Note: the PDK is modified. The flow below ran on IHP SG13G2 with a modified .lib file, in which the cells' delays, pin capacitances and power were randomly rescaled. The results are therefore not those of the original IHP SG13G2. The other PDK files (.lef, .gds, wire RC) are unchanged.

<file path="src/rtl/fpga_instruction_pkg.sv">
// -----------------------------------------------------------------------------
// fpga_instruction_pkg
// Shared types and helpers for the PC-to-DUT instruction stream.
//   ser_state_t : serialiser FSM state encoding
//   ceil_div()  : integer ceiling division, used to derive byte and chunk counts
//   DROP_CNT_W  : width of the saturating lost-instruction counter
// -----------------------------------------------------------------------------
package fpga_instruction_pkg;

  localparam int DROP_CNT_W = 8;

  // Encoding chosen so every legal transition flips exactly one bit:
  // IDLE->LOAD->REQ<->ACK_LOW->IDLE. instruction_req decodes to REQ only,
  // so it cannot glitch on its way to the asynchronous receiver.
  typedef enum logic [1:0] {
    ST_IDLE    = 2'b00,
    ST_LOAD    = 2'b01,
    ST_REQ     = 2'b11,
    ST_ACK_LOW = 2'b10
  } ser_state_t;

  // NBYTES = ceil_div(INSTR_W, 8); NCHUNKS = ceil_div(INSTR_W, CHUNK_W).
  function automatic int ceil_div(input int num, input int den);
    return (num + den - 1) / den;
  endfunction

endpackage

</file>
<file path="src/rtl/fpga_instruction_fifo.sv">
// -----------------------------------------------------------------------------
// fpga_instruction_fifo
// Synchronous FIFO, parametrised width and depth (depth a power of two).
//   clk, rst  : clock, asynchronous active-high reset
//   i_push    : write i_din (ignored when full unless a pop happens too)
//   i_pop     : read; o_dout shows the popped word from the next cycle
//   o_full    : registered, level == DEPTH
//   o_empty   : level == 0
//   o_level   : registered occupancy
// Push and pop in the same cycle are both honoured, including when full.
// -----------------------------------------------------------------------------
module fpga_instruction_fifo #(
  parameter int W     = 8,
  parameter int DEPTH = 4
) (
  input  logic                     clk,
  input  logic                     rst,
  input  logic                     i_push,
  input  logic                     i_pop,
  input  logic [W-1:0]             i_din,
  output logic [W-1:0]             o_dout,
  output logic                     o_full,
  output logic                     o_empty,
  output logic [$clog2(DEPTH):0]   o_level
);

  localparam int PTR_W = $clog2(DEPTH);
  localparam int LVL_W = PTR_W + 1;

  logic [W-1:0]     r_mem [DEPTH];
  logic [PTR_W-1:0] r_wr_ptr;
  logic [PTR_W-1:0] r_rd_ptr;
  logic [LVL_W-1:0] r_level;
  logic             r_full;
  logic [W-1:0]     r_dout;

  logic             w_do_push;
  logic             w_do_pop;
  logic [LVL_W-1:0] w_level_nxt;

  assign w_do_pop  = i_pop && (r_level != '0);
  // A pop in the same cycle frees the slot, so a push into a full FIFO is legal.
  assign w_do_push = i_push && (!r_full || w_do_pop);

  always_comb begin
    w_level_nxt = r_level;
    if (w_do_push && !w_do_pop) begin
      w_level_nxt = r_level + LVL_W'(1);
    end else if (!w_do_push && w_do_pop) begin
      w_level_nxt = r_level - LVL_W'(1);
    end
  end

  // Storage has no reset so it can map onto distributed RAM.
  always_ff @(posedge clk) begin
    if (w_do_push) begin
      r_mem[r_wr_ptr] <= i_din;
    end
  end

  always_ff @(posedge clk or posedge rst) begin
    if (rst) begin
      r_wr_ptr <= '0;
      r_rd_ptr <= '0;
      r_level  <= '0;
      r_full   <= 1'b0;
      r_dout   <= '0;
    end else begin
      if (w_do_push) begin
        r_wr_ptr <= r_wr_ptr + PTR_W'(1);
      end
      if (w_do_pop) begin
        r_rd_ptr <= r_rd_ptr + PTR_W'(1);
        r_dout   <= r_mem[r_rd_ptr];
      end
      r_level <= w_level_nxt;
      r_full  <= (w_level_nxt == LVL_W'(DEPTH));
    end
  end

  assign o_dout  = r_dout;
  assign o_full  = r_full;
  assign o_empty = (r_level == '0);
  assign o_level = r_level;

endmodule

</file>
<file path="src/rtl/fpga_instruction_stream.sv">
// -----------------------------------------------------------------------------
// fpga_instruction_stream
// Assembles PC bytes (MSB first) into INSTR_W-bit instructions, buffers up to
// FIFO_DEPTH of them, and sends each one LSB chunk first as CHUNK_W-bit words
// over a 4-phase req/ack link.
//   clk, rst             : clock, asynchronous active-high reset
//   data_from_pc_valid   : one byte per high cycle on data_from_pc
//   instruction_ack      : acknowledge from the DUT (asynchronous, synchronised)
//   instruction_req      : request to the DUT
//   instruction_chunked  : current chunk, stable from req rise until ack_s low
//   instruction_last     : high while the final chunk is presented
//   full, fifo_level     : registered FIFO status
//   drop_count           : saturating count of lost instructions
//                          (overflow drops and inter-byte timeouts)
//   busy                 : serialiser not idle
//
// Link handshake: instruction_req rises with the chunk already stable; the DUT
// raises ack; once the synchronised ack is seen high, req falls; once it is
// seen low again the next chunk (or idle) follows. The chunk and last flag do
// not change anywhere inside that window.
// -----------------------------------------------------------------------------
module fpga_instruction_stream
  import fpga_instruction_pkg::*;
#(
  parameter int INSTR_W        = 147,
  parameter int CHUNK_W        = 32,
  parameter int FIFO_DEPTH     = 4,
  parameter int TIMEOUT_CYCLES = 65535
) (
  input  logic                          clk,
  input  logic                          rst,
  input  logic                          data_from_pc_valid,
  input  logic [7:0]                    data_from_pc,
  input  logic                          instruction_ack,
  output logic                          instruction_req,
  output logic [CHUNK_W-1:0]            instruction_chunked,
  output logic                          instruction_last,
  output logic                          full,
  output logic [$clog2(FIFO_DEPTH):0]   fifo_level,
  output logic [DROP_CNT_W-1:0]         drop_count,
  output logic                          busy
);

  localparam int NBYTES  = ceil_div(INSTR_W, 8);
  localparam int NCHUNKS = ceil_div(INSTR_W, CHUNK_W);
  localparam int SHIFT_W = NBYTES * 8;
  localparam int PAD_W   = NCHUNKS * CHUNK_W;
  localparam int BCNT_W  = $clog2(NBYTES);
  localparam int IDX_W   = (NCHUNKS > 1) ? $clog2(NCHUNKS) : 1;
  localparam int IDLE_W  = (TIMEOUT_CYCLES > 0) ? $clog2(TIMEOUT_CYCLES + 1) : 1;

  // ---------------------------------------------------------------- assembler
  logic [SHIFT_W-1:0] r_shift;
  logic [BCNT_W-1:0]  r_byte_cnt;
  logic [IDLE_W-1:0]  r_idle;
  logic               r_push;
  logic               w_timeout;

  assign w_timeout = (TIMEOUT_CYCLES != 0) && (r_byte_cnt != '0) &&
                     (r_idle == IDLE_W'(TIMEOUT_CYCLES));

  always_ff @(posedge clk or posedge rst) begin
    if (rst) begin
      r_shift    <= '0;
      r_byte_cnt <= '0;
      r_idle     <= '0;
      r_push     <= 1'b0;
    end else begin
      r_push <= 1'b0;
      if (data_from_pc_valid) begin
        r_shift <= {r_shift[SHIFT_W-9:0], data_from_pc};
        r_idle  <= '0;
        if (w_timeout) begin
          // Partial instruction abandoned; this byte starts a fresh one.
          r_byte_cnt <= BCNT_W'(1);
        end else if (r_byte_cnt == BCNT_W'(NBYTES - 1)) begin
          r_byte_cnt <= '0;
          r_push     <= 1'b1;
        end else begin
          r_byte_cnt <= r_byte_cnt + BCNT_W'(1);
        end
      end else if (w_timeout) begin
        r_byte_cnt <= '0;
        r_idle     <= '0;
      end else if (r_byte_cnt != '0) begin
        r_idle <= r_idle + IDLE_W'(1);
      end
    end
  end

  // --------------------------------------------------------------------- FIFO
  logic               w_pop;
  logic               w_fifo_full;
  logic               w_fifo_empty;
  logic [INSTR_W-1:0] w_fifo_dout;

  // Only the low INSTR_W bits matter; excess top bits of the first byte fall off.
  fpga_instruction_fifo #(
    .W     (INSTR_W),
    .DEPTH (FIFO_DEPTH)
  ) u_fifo (
    .clk     (clk),
    .rst     (rst),
    .i_push  (r_push),
    .i_pop   (w_pop),
    .i_din   (r_shift[INSTR_W-1:0]),
    .o_dout  (w_fifo_dout),
    .o_full  (w_fifo_full),
    .o_empty (w_fifo_empty),
    .o_level (fifo_level)
  );

  // ------------------------------------------------------------ drop counter
  logic                  w_ovf;
  logic [DROP_CNT_W:0]   w_drop_sum;
  logic [DROP_CNT_W-1:0] r_drop;

  assign w_ovf      = r_push && w_fifo_full && !w_pop;
  // An overflow and a timeout can land in the same cycle, hence up to +2.
  assign w_drop_sum = {1'b0, r_drop} + (DROP_CNT_W + 1)'(w_ovf) +
                      (DROP_CNT_W + 1)'(w_timeout);

  always_ff @(posedge clk or posedge rst) begin
    if (rst) begin
      r_drop <= '0;
    end else begin
      r_drop <= w_drop_sum[DROP_CNT_W] ? '1 : w_drop_sum[DROP_CNT_W-1:0];
    end
  end

  // -------------------------------------------------------- ack synchroniser
  logic r_ack_meta;
  logic r_ack_s;

  always_ff @(posedge clk or posedge rst) begin
    if (rst) begin
      r_ack_meta <= 1'b0;
      r_ack_s    <= 1'b0;
    end else begin
      r_ack_meta <= instruction_ack;
      r_ack_s    <= r_ack_meta;
    end
  end

  // --------------------------------------------------------------- serialiser
  ser_state_t       r_state;
  ser_state_t       w_state_nxt;
  logic [PAD_W-1:0] r_word;
  logic [IDX_W-1:0] r_idx;
  logic             w_is_last;

  assign w_is_last = (r_idx == IDX_W'(NCHUNKS - 1));
  assign w_pop     = (r_state == ST_IDLE) && !w_fifo_empty;

  always_ff @(posedge clk or posedge rst) begin
    if (rst) begin
      r_state <= ST_IDLE;
    end else begin
      r_state <= w_state_nxt;
    end
  end

  always_comb begin
    w_state_nxt = r_state;
    case (r_state)
      ST_IDLE:    if (!w_fifo_empty) w_state_nxt = ST_LOAD;
      ST_LOAD:    w_state_nxt = ST_REQ;
      ST_REQ:     if (r_ack_s) w_state_nxt = ST_ACK_LOW;
      ST_ACK_LOW: if (!r_ack_s) w_state_nxt = w_is_last ? ST_IDLE : ST_REQ;
      default:    w_state_nxt = ST_IDLE;
    endcase
  end

  // Word register is zero-extended, so the final chunk reads zeros above INSTR_W.
  always_ff @(posedge clk or posedge rst) begin
    if (rst) begin
      r_word <= '0;
      r_idx  <= '0;
    end else begin
      if (r_state == ST_LOAD) begin
        r_word <= PAD_W'(w_fifo_dout);
        r_idx  <= '0;
      end else if (r_state == ST_ACK_LOW && !r_ack_s && !w_is_last) begin
        r_idx <= r_idx + IDX_W'(1);
      end
    end
  end

  always_comb begin
    instruction_req     = 1'b0;
    instruction_chunked = '0;
    instruction_last    = 1'b0;
    busy                = (r_state != ST_IDLE);
    if (r_state == ST_REQ || r_state == ST_ACK_LOW) begin
      instruction_req     = (r_state == ST_REQ);
      instruction_chunked = r_word[r_idx*CHUNK_W +: CHUNK_W];
      instruction_last    = w_is_last;
    end
  end

  assign full       = w_fifo_full;
  assign drop_count = r_drop;

endmodule

</file>
<file path="config.mk">
export PLATFORM = ihp-sg13g2
export DESIGN_NAME = fpga_instruction_stream
export DESIGN_NICKNAME = d
export VERILOG_FILES = /design/src/rtl/fpga_instruction_pkg.sv /design/src/rtl/fpga_instruction_fifo.sv /design/src/rtl/fpga_instruction_stream.sv
export SDC_FILE = /design/constraint.sdc
export NUM_CORES = 2
export LEC_CHECK = 0
export BUFFER_PORTS_ARGS = -buffer_cell sg13g2_buf_2
export CORE_UTILIZATION = 40
export CTS_CLUSTER_SIZE = 4
export DETAILED_ROUTE_END_ITERATION = 16
export LIB_FILES = /design/modified/sg13g2_stdcell_typ_1p20V_25C.lib
export PLACE_DENSITY_LB_ADDON = 0.12
export SLEW_MARGIN = 20
export SYNTH_ARGS = -nofsm -noshare
export SYNTH_HDL_FRONTEND = slang
export SYNTH_SLANG_ARGS = --single-unit
export TNS_END_PERCENT = 5
</file>
<file path="constraint.sdc">
create_clock -name clk -period 6.57 [get_ports clk]
set_input_delay 0.9855 -clock clk [delete_from_list [all_inputs] [get_ports clk]]
set_output_delay 0.9855 -clock clk [all_outputs]
set_load 0.01 [all_outputs]
</file>
<file path="ihp-sg13g2_excerpts/config.mk">
# Excerpt of ihp-sg13g2/config.mk
# A value set with ?= is a default, which the design's own settings replace.
export DONT_USE_CELLS += \
sg13g2_lgcp_1 \
sg13g2_sighold \
sg13g2_slgcp_1 \
sg13g2_dfrbp_2
export IO_PLACER_V ?= Metal2
export IO_PLACER_H ?= Metal3
export MIN_ROUTING_LAYER    ?= Metal2
export MAX_ROUTING_LAYER    ?= Metal5
</file>
<file path="ihp-sg13g2_excerpts/tech.lef">
# Excerpt of ihp-sg13g2/lef/sg13g2_tech.lef
LAYER Metal2
  TYPE ROUTING ;
  DIRECTION VERTICAL ;
  PITCH 0.48 ;
  WIDTH 0.20 ;
END Metal2
LAYER Metal3
  TYPE ROUTING ;
  DIRECTION HORIZONTAL ;
  PITCH 0.42 ;
  WIDTH 0.20 ;
END Metal3
LAYER Metal4
  TYPE ROUTING ;
  DIRECTION VERTICAL ;
  PITCH 0.48 ;
  WIDTH 0.20 ;
END Metal4
LAYER Metal5
  TYPE ROUTING ;
  DIRECTION HORIZONTAL ;
  PITCH 0.42 ;
  WIDTH 0.20 ;
END Metal5
# Excerpt of ihp-sg13g2/lef/sg13g2_stdcell.lef
SITE CoreSite
  CLASS CORE ;
  SIZE 0.48 BY 3.78 ;
END CoreSite
</file>
<file path="ihp-sg13g2_excerpts/setRC.tcl">
# Excerpt of ihp-sg13g2/setRC.tcl
# Resistance in kohm and capacitance in pF, per um of wire. Final timing uses extracted values instead.
set_layer_rc -layer Metal2 -resistance 2.53519E-03 -capacitance 1.69121E-04
set_layer_rc -layer Metal3 -resistance 1.54329E-03 -capacitance 1.82832E-04
set_layer_rc -layer Metal4 -resistance 6.31424E-04 -capacitance 1.66454E-04
set_layer_rc -layer Metal5 -resistance 6.84051E-04 -capacitance 8.57431E-05
set_wire_rc -signal -resistance 2.07259E-03 -capacitance 1.73072E-04
set_wire_rc -clock -resistance 2.48603E-03 -capacitance 1.44812E-04
</file>
<file path="ihp-sg13g2_excerpts/modified/cells.lib">
/* modified .lib (not the original values) */
/* An excerpt, not the whole library; the values are the modified ones that the flow read. It holds,
   for a selection of cell families, the type with the most total area after synthesis. Some cells
   of the worst setup path after synthesis are included. Some of that path's arcs have their delay
   table, with only the index points near the path's slews and loads. Where several tables fit an
   arc's edges, the slowest sets its delay; tables that set no delay on this path are left out.
   Further tables are examples, with their first few index points only. Everything else is left out.
   */
/* /design/modified/sg13g2_stdcell_typ_1p20V_25C.lib (modified) */
library (sg13g2_stdcell_typ_1p20V_25C) {
  delay_model : table_lookup;
  capacitive_load_unit (1,pf);
  leakage_power_unit : "1pW";
  time_unit : "1ns";
  voltage_unit : "1V";
  nom_voltage : 1.2;
  power_lut_template (POWER_7x7ds1) {
    variable_1 : input_transition_time;
    variable_2 : total_output_net_capacitance;
  }
  lu_table_template (TIMING_DELAY_7x7ds1) {
    variable_1 : input_net_transition;
    variable_2 : total_output_net_capacitance;
  }
  power_lut_template (passive_POWER_7x1ds1) {
    variable_1 : input_transition_time;
  }
  cell (sg13g2_a22oi_1) {
    area : 10.8486;
    cell_leakage_power : 123.59;
    pin (Y) {
      direction : "output";
      function : "!((A1*A2)+(B1*B2))";
      timing () {
        related_pin : "A1";
        timing_sense : negative_unate;
        timing_type : combinational;
        cell_rise (TIMING_DELAY_7x7ds1) {
          index_1 ("0.0186, 0.0966, 0.174");
          index_2 ("0.001, 0.0234");
          values ( \
            "0.0378527, 0.129885", \
            "0.0574196, 0.153199", \
            "0.0690554, 0.172605" \
          );
        }
      }
    }
    pin (A1) {
      direction : "input";
      capacitance : 0.00207942;
    }
    pin (A2) {
      direction : "input";
      capacitance : 0.00207411;
    }
    pin (B1) {
      direction : "input";
      capacitance : 0.00203537;
    }
    pin (B2) {
      direction : "input";
      capacitance : 0.00202031;
    }
  }
  cell (sg13g2_and2_1) {
    area : 9.072;
    cell_leakage_power : 114.216;
    pin (X) {
      direction : "output";
      function : "(A*B)";
      timing () {
        related_pin : "B";
        timing_sense : positive_unate;
        timing_type : combinational;
        cell_fall (TIMING_DELAY_7x7ds1) {
          index_1 ("0.0186, 0.0966, 0.174");
          index_2 ("0.001, 0.0234, 0.039");
          values ( \
            "0.0571437, 0.109707, 0.142307", \
            "0.0905503, 0.144166, 0.176899", \
            "0.112402, 0.167271, 0.200116" \
          );
        }
      }
    }
    pin (A) {
      direction : "input";
      capacitance : 0.00241543;
    }
    pin (B) {
      direction : "input";
      capacitance : 0.00240931;
    }
  }
  cell (sg13g2_buf_1) {
    area : 7.2576;
    cell_leakage_power : 68.3965;
    pin (X) {
      direction : "output";
      function : "A";
      timing () {
        related_pin : "A";
        timing_sense : positive_unate;
        timing_type : combinational;
        cell_rise (TIMING_DELAY_7x7ds1) {
          index_1 ("0.0186, 0.0966, 0.174");
          index_2 ("0.0648, 0.108");
          values ( \
            "0.129259, 0.196543", \
            "0.148226, 0.215613", \
            "0.160316, 0.227613" \
          );
        }
      }
      internal_power () {
        related_pin : "A";
        rise_power (POWER_7x7ds1) {
          index_1 ("0.0186, 0.0966");
          index_2 ("0.001, 0.0234, 0.039");
          values ( \
            "0.0109717, 0.0117589, 0.0117387", \
            "0.0104507, 0.0110959, 0.0112433" \
          );
        }
      }
    }
    pin (A) {
      direction : "input";
      capacitance : 0.00217285;
    }
  }
  cell (sg13g2_dfrbpq_1) {
    area : 48.9888;
    cell_leakage_power : 342.046;
    pin (Q) {
      direction : "output";
      function : "IQ";
      timing () {
        related_pin : "CLK";
        timing_sense : non_unate;
        timing_type : rising_edge;
        cell_rise (TIMING_DELAY_7x7ds1) {
          index_1 ("0.0186, 0.0966");
          index_2 ("0.001, 0.0234");
          values ( \
            "0.142244, 0.201616", \
            "0.176434, 0.236329" \
          );
        }
      }
    }
    pin (CLK) {
      direction : "input";
      capacitance : 0.00193878;
      internal_power () {
        rise_power (passive_POWER_7x1ds1) {
          index_1 ("0.0186, 0.0966");
          values ( \
            "0.013919, 0.0134322" \
          );
        }
      }
    }
    pin (D) {
      direction : "input";
      capacitance : 0.000993734;
    }
    pin (RESET_B) {
      direction : "input";
      capacitance : 0.00356066;
    }
    ff (IQ,IQN) {
      clear : "RESET_B'";
      clocked_on : "CLK";
      next_state : "D";
    }
  }
  cell (sg13g2_inv_1) {
    area : 5.4432;
    cell_leakage_power : 39.692;
    pin (Y) {
      direction : "output";
      function : "!(A)";
      timing () {
        related_pin : "A";
        timing_sense : negative_unate;
        timing_type : combinational;
        cell_rise (TIMING_DELAY_7x7ds1) {
          index_1 ("0.0186, 0.0966");
          index_2 ("0.001, 0.0234, 0.039");
          values ( \
            "0.0133671, 0.055183, 0.0832891", \
            "0.0258917, 0.0827964, 0.112022" \
          );
        }
      }
    }
    pin (A) {
      direction : "input";
      capacitance : 0.00243733;
    }
  }
  cell (sg13g2_mux2_1) {
    area : 18.144;
    cell_leakage_power : 216.778;
    pin (X) {
      direction : "output";
      function : "(!S*A0)+(S*A1)";
      internal_power () {
        related_pin : "S";
        rise_power (POWER_7x7ds1) {
          index_1 ("0.0186, 0.0966, 0.174");
          index_2 ("0.001, 0.0234");
          values ( \
            "0.0117998, 0.0122946", \
            "0.0116811, 0.0121507", \
            "0.0116405, 0.0120181" \
          );
        }
      }
    }
    pin (A0) {
      direction : "input";
      capacitance : 0.00272494;
    }
    pin (A1) {
      direction : "input";
      capacitance : 0.00282692;
    }
    pin (S) {
      direction : "input";
      capacitance : 0.0049493;
    }
  }
  cell (sg13g2_mux4_1) {
    area : 38.1024;
    pin (X) {
      direction : "output";
      function : "(A0*(!S0*!S1))+(A1*(S0*!S1))+(A2*(!S0*S1))+(A3*(S0*S1))";
      timing () {
        related_pin : "S0";
        timing_sense : negative_unate;
        timing_type : combinational;
        when : "(A2 * !A3 * S1)";
        cell_fall (TIMING_DELAY_7x7ds1) {
          index_1 ("0.174, 0.3294, 0.6408");
          index_2 ("0.001, 0.0234");
          values ( \
            "0.202554, 0.265512", \
            "0.231541, 0.29435", \
            "0.274848, 0.337866" \
          );
        }
      }
    }
    pin (A0) {
      direction : "input";
      capacitance : 0.00272675;
    }
    pin (A1) {
      direction : "input";
      capacitance : 0.00270455;
    }
    pin (A2) {
      direction : "input";
      capacitance : 0.00272543;
    }
    pin (A3) {
      direction : "input";
      capacitance : 0.00278595;
    }
    pin (S0) {
      direction : "input";
      capacitance : 0.0080838;
    }
    pin (S1) {
      direction : "input";
      capacitance : 0.00491769;
    }
  }
  cell (sg13g2_nand3_1) {
    area : 9.072;
    cell_leakage_power : 61.9012;
    pin (Y) {
      direction : "output";
      function : "!(A*B*C)";
      timing () {
        related_pin : "A";
        timing_sense : negative_unate;
        timing_type : combinational;
        cell_rise (TIMING_DELAY_7x7ds1) {
          index_1 ("0.0186, 0.0966");
          index_2 ("0.001, 0.0234, 0.039");
          values ( \
            "0.0243377, 0.0849178, 0.125995", \
            "0.0468295, 0.12575, 0.168147" \
          );
        }
      }
    }
    pin (A) {
      direction : "input";
      capacitance : 0.00285097;
    }
    pin (B) {
      direction : "input";
      capacitance : 0.0029794;
    }
    pin (C) {
      direction : "input";
      capacitance : 0.00294938;
    }
  }
  cell (sg13g2_nor2_1) {
    area : 7.2576;
    cell_leakage_power : 62.1926;
    pin (Y) {
      direction : "output";
      function : "!(A+B)";
      timing () {
        related_pin : "A";
        timing_sense : negative_unate;
        timing_type : combinational;
        cell_rise (TIMING_DELAY_7x7ds1) {
          index_1 ("0.0186, 0.0966, 0.174");
          index_2 ("0.001, 0.0234");
          values ( \
            "0.0369142, 0.152167", \
            "0.0577373, 0.179555", \
            "0.0690518, 0.203452" \
          );
        }
      }
    }
    pin (A) {
      direction : "input";
      capacitance : 0.00234132;
    }
    pin (B) {
      direction : "input";
      capacitance : 0.00224768;
    }
  }
  cell (sg13g2_o21ai_1) {
    area : 9.072;
    cell_leakage_power : 96.2464;
    pin (Y) {
      direction : "output";
      function : "!((A1+A2)*B1)";
      timing () {
        related_pin : "A1";
        timing_sense : negative_unate;
        timing_type : combinational;
        cell_rise (TIMING_DELAY_7x7ds1) {
          index_1 ("0.0186, 0.0966");
          index_2 ("0.001, 0.0234, 0.039");
          values ( \
            "0.0414417, 0.138649, 0.20521", \
            "0.0591159, 0.15874, 0.225477" \
          );
        }
      }
    }
    pin (A1) {
      direction : "input";
      capacitance : 0.0023938;
    }
    pin (A2) {
      direction : "input";
      capacitance : 0.00237183;
    }
    pin (B1) {
      direction : "input";
      capacitance : 0.00227884;
    }
  }
  cell (sg13g2_or3_1) {
    area : 12.7008;
    cell_leakage_power : 56.0846;
    pin (X) {
      direction : "output";
      function : "(A+B+C)";
      timing () {
        related_pin : "A";
        timing_sense : positive_unate;
        timing_type : combinational;
        cell_rise (TIMING_DELAY_7x7ds1) {
          index_1 ("0.0186, 0.0966, 0.174");
          index_2 ("0.001, 0.0234");
          values ( \
            "0.0509996, 0.104436", \
            "0.0832992, 0.137047", \
            "0.105259, 0.159869" \
          );
        }
      }
    }
    pin (A) {
      direction : "input";
      capacitance : 0.00181596;
    }
    pin (B) {
      direction : "input";
      capacitance : 0.00176934;
    }
    pin (C) {
      direction : "input";
      capacitance : 0.00168216;
    }
  }
  cell (sg13g2_tiehi) {
    area : 7.2576;
    cell_leakage_power : 37.1623;
    pin (L_HI) {
      direction : "output";
      function : "1";
    }
  }
  cell (sg13g2_xor2_1) {
    area : 14.5152;
    cell_leakage_power : 147.854;
    pin (X) {
      direction : "output";
      function : "(A^B)";
      timing () {
        related_pin : "A";
        timing_sense : non_unate;
        timing_type : combinational;
        cell_rise (TIMING_DELAY_7x7ds1) {
          index_1 ("0.0186, 0.0966, 0.174");
          index_2 ("0.001, 0.0234, 0.039");
          values ( \
            "0.0369975, 0.12012, 0.177051", \
            "0.0550239, 0.140973, 0.198089", \
            "0.0660555, 0.158527, 0.216121" \
          );
        }
      }
    }
    pin (A) {
      direction : "input";
      capacitance : 0.00430895;
    }
    pin (B) {
      direction : "input";
      capacitance : 0.00385171;
    }
  }
}
</file>
Results with the modified .lib:
# Use of the excerpt's cells after synthesis
[synth_cell_usage]
columns = ["lib_cell", "count", "total_area_um2"]
rows = [
  ["dfrbpq_1", 1074, 52614.0],
  ["mux2_1", 1033, 18742.8],
  ["mux4_1", 179, 6820.3],
  ["buf_1", 266, 1930.5],
  ["nor2_1", 35, 254.0],
  ["a22oi_1", 21, 227.8],
  ["xor2_1", 14, 203.2],
  ["inv_1", 32, 174.2],
  ["nand3_1", 19, 172.4],
  ["and2_1", 18, 163.3],
  ["o21ai_1", 17, 154.2],
  ["or3_1", 2, 25.4],
  ["tiehi", 1, 7.3],
  ["types not in the excerpt (21)", 172, 2026.7],
  ["all cells", 2883, 83516.0],
]

# Cell delays on the worst setup path before layout
# OpenSTA, ideal clock, no wires.
[synth_path_start]
path_type = "reg-to-output"
launch_clk_at_ns = 0.0000
[synth_arcs]
columns = ["lib_cell", "pins", "edges", "input_transition_ns", "output_load_pF", "arc_delay_ns", "out_arrival_ns"]
rows = [
  ["dfrbpq_1", "CLK->Q", "rise->rise", 0.0000, 0.0040, 0.1419, 0.1419],
  ["buf_1", "A->X", "rise->rise", 0.0260, 0.0667, 0.1341, 0.2760],
  ["buf_1", "A->X", "rise->rise", 0.1560, 0.0963, 0.2066, 0.4826],
  ["mux4_1", "S0->X", "rise->fall", 0.2230, 0.0024, 0.2155, 0.6982],
  ["and2_1", "B->X", "fall->fall", 0.0310, 0.0100, 0.0836, 0.7818],
]
[synth_path_end]
t_arrival_ns = 0.7818
required_ns = 5.5845
path_slack_ns = 4.8027

Results with the modified .lib:
==> run metrics <==
static leakage=4780 nW; # H-tree levels=6; setup_tns=0 ns; CP bufs+invs=4; Warnings, synthesis=1; Syn Area/Cell=29.0 sq um; Layout area overhead=26.0%; max-fanout violation count=1; deepest clock path buffer count=4; Max VDD drop=0.00661 V; Post-CTS Hold Fix Bufs=0; WP data required=5.58 ns; Tcrit/Tclk final=37.4%; max incr delay on CP=0.28 ns; number of routed nets with antenna violations=0; I/O pin total=59; RD Place Congestion=0.445; sequential area share after synthesis=63.0%; drt drc=0; WL per Instance=37.8 um; post-route insts no fill=3883; ant diodes=0; CP Class=flip-flop to output pin; post-synth cell types=34; CP max FO=8; final hold viol count=0; sequential share of power=36.5%; sw frac=11.1%; IO Port Bufs=58; RSZ-0062 raised after global routing=no; Pins Over Slew Limit=0; setup bufs post-CTS=0; area post-placement=87600 sq um; Synth area leader=dfrbpq_1; top_reg_cell synth=dfrbpq_1; # Taps=0; gr ovfl total=0; startpoint types=flip-flop; die width=492 um; synth top area cells=dfrbpq_1 63%, mux2_1 22%, mux4_1 8.2%; Logic pwr share=7.8%; clock-pin slew on the worst setup and hold paths=0.01 ns; row cnt=120; first-pass GRT wire length=221 mm; cts bufs inserted=350; crit-path cells=buf_1 > buf_1 > buf_1 > mux4_1 > and2_1 > buf_2; post-cts sizing count=0; filler instances=10400; Metal4 Track Usage GR=0.0665%; placed cell count=3493; #FFs+latches synth=1074; die area=242000 sq um; DR WL Metal3=66.3 mm; DR WL Metal4=1.32 mm; Metal2 Wirelength=79.2 mm; run status=finished, violations left; later-pin clock latency in the skew report=0.22 ns; Final min period=2.45 ns; largest net degree at the start of global routing=17; Worst path most repeated cell=buf_1; worst clock skew=0.0112 ns; Iter 0 DRT Violations=958; Final Cell Area=105000 sq um; Vias=24300; Power Density=327 nW/um^2; root buf cell=buf_16; CP arrival=1.47 ns; Worst setup EP type=output pin; Internal=30.6 mW; Max-Cap Viols=0; Tot Pwr=34.4 mW; Metal2 Use GR=18.7%; NetSw=3.81 mW; Setup violations, final=0; final wirelength=147 mm; Via-to-Cell Ratio=6.26; post-synthesis cell count=2883; DRT Pass-1 Iters=5; Rel. slew slack=70.5%; Util after Layout=50.8%; Die Y=492 um; Worst path slowest cell=dfrbpq_1; Netlist Area Pre-Place=83500 sq um; Starting Density=40.3%; share of cells above drive strength 1=11.7%; CTS tree=done; GRT Max-Usage Layer=Metal2; Slew @ Worst Pin=0.740 ns; GR Util Metal3=13.0%; clk sinks=1074; Fmax=407 MHz; Synth top area share=63.0%; dpl hpwl=105 mm; core area=207000 sq um; number of global-route vias before repair=27800; clock power share=55.6%; fin nets=3857; total track usage=7.81%; failing checks=fanout limit; initial antenna violation count=0; Hold WC Path Type=flip-flop to flip-flop; CP delay by family, top=buffers and inverters
## per-stage QoR
stage | setup WS (ns) | hold WS [ns]
2_1_floorplan | 1.71 | 0.165
3_3_place_gp | 4.34 | 0.168
3_5_place_dp | 4.29 | 0.172
4_1_cts | 3.97 | 0.162
5_1_grt | 3.92 | 0.165
6_report | 4.12 | 0.171
## flip-flops by register name, indices dropped and copies added (netlist names)
name	count
drop_count	8
r_ack_meta	1
r_ack_s	1
r_byte_cnt	5
r_idle	16
r_idx	3
r_push	1
r_shift	147
r_state	2
r_word	147
u_fifo.o_dout	147
u_fifo.o_full	1
u_fifo.o_level	3
u_fifo.r_mem	588
u_fifo.r_rd_ptr	2
u_fifo.r_wr_ptr	2
## cell usage in the layout (no fill, tap or decap), types with 19 or more instances in the layout
cell      Yosys  final
dfrbpq_1   1074   1074
mux2_1     1033   1033
tiehi         1    588
buf_16        0    389
buf_1       266    317
mux4_1      179    179
buf_2        37     58
nor2_1       35     35
inv_1        32     32
a22oi_1      21     21
nand2_1      20     20
nand3_1      19     19
## power by group through the flow
stage          clock network [mW]  registers, mW  logic [mW]
2_1_floorplan                   0           12.3        2.78
3_3_place_gp                    0           12.6        2.70
3_5_place_dp                    0           12.6        2.71
4_1_cts                      19.2           12.6        2.72
5_1_grt                      19.5           12.7        2.82
6_report                     19.1           12.6        2.70
## synthesized netlist by cell type (4+ instances only)
cell type,instances
nor3_1,8
inv_1,32
nand2_1,20
buf_2,37
buf_4,41
nor2_1,35
nand4_1,14
nand3_1,19
mux2_1,1033
mux4_1,179
o21ai_1,17
buf_8,8
xor2_1,14
xnor2_1,12
a21oi_1,9
buf_1,266
and2_1,18
nor2b_1,4
a22oi_1,21
dfrbpq_1,1074
## per-layer routing
metal   vias to the layer above  part of all wire (%)
Metal5                        -                     0
Metal2                    11400                    54
Metal4                        0                  0.90
Metal1                    12800                     -
Metal3                      153                    45
## worst paths after layout
check | cells past startpoint | from | slack, ns | end
worst max-delay path | 6 | r_idx[0]$_DFFE_PP0P_ | 4.12 | instruction_chunked[19]
worst min-delay path | 0 | r_ack_meta$_DFF_PP0_ | 0.17 | r_ack_s$_DFF_PP0_
worst max register to register | 10 | r_state[1]$_DFFE_PP0P_ | 4.57 | u_fifo.r_mem[3][109]$_DFFE_PP_
worst min register to register | 0 | r_ack_meta$_DFF_PP0_ | 0.17 | r_ack_s$_DFF_PP0_
max in group asynchronous | 11 | rst | 4.68 | r_word[125]$_DFFE_PP0P_
min in group asynchronous | 2 | rst | 0.97 | r_ack_s$_DFF_PP0_
## cell type report
class                   instances  area (sq um)  share of cell area (%)
multi-input cells            1424         27700                    26.3
flip-flops and latches       1074         52600                    50.0
repair buffers                375          2830                    2.69
inverters                      32           174                   0.166
tie cells                     588          4270                    4.06
clock buffers                 390         17700                    16.8
## worst register-to-register path: stages (launching register included)
cell,delay [ns]
dfrbpq_1,0.17
nor2_1,0.14
inv_1,0.05
o21ai_1,0.10
nand4_1,0.63
buf_1,0.17
buf_1,0.12
buf_1,0.13
buf_1,0.11
buf_1,0.13
mux2_1,0.13
## cells by family (layout without fill, tap and decap cells)
family,count (synthesis),in the layout,share of synthesized area (%)
multiplexers,1212,1212,30.6
flip-flops,1074,1074,63.0
buffers and inverters,384,797,3.86
AND/OR/NAND/NOR,136,136,1.47
AO/OA/AOI/OAI,50,50,0.603
XOR/XNOR,26,26,0.452
other,1,588,0.00869
(Power assumes the default switching activity.)
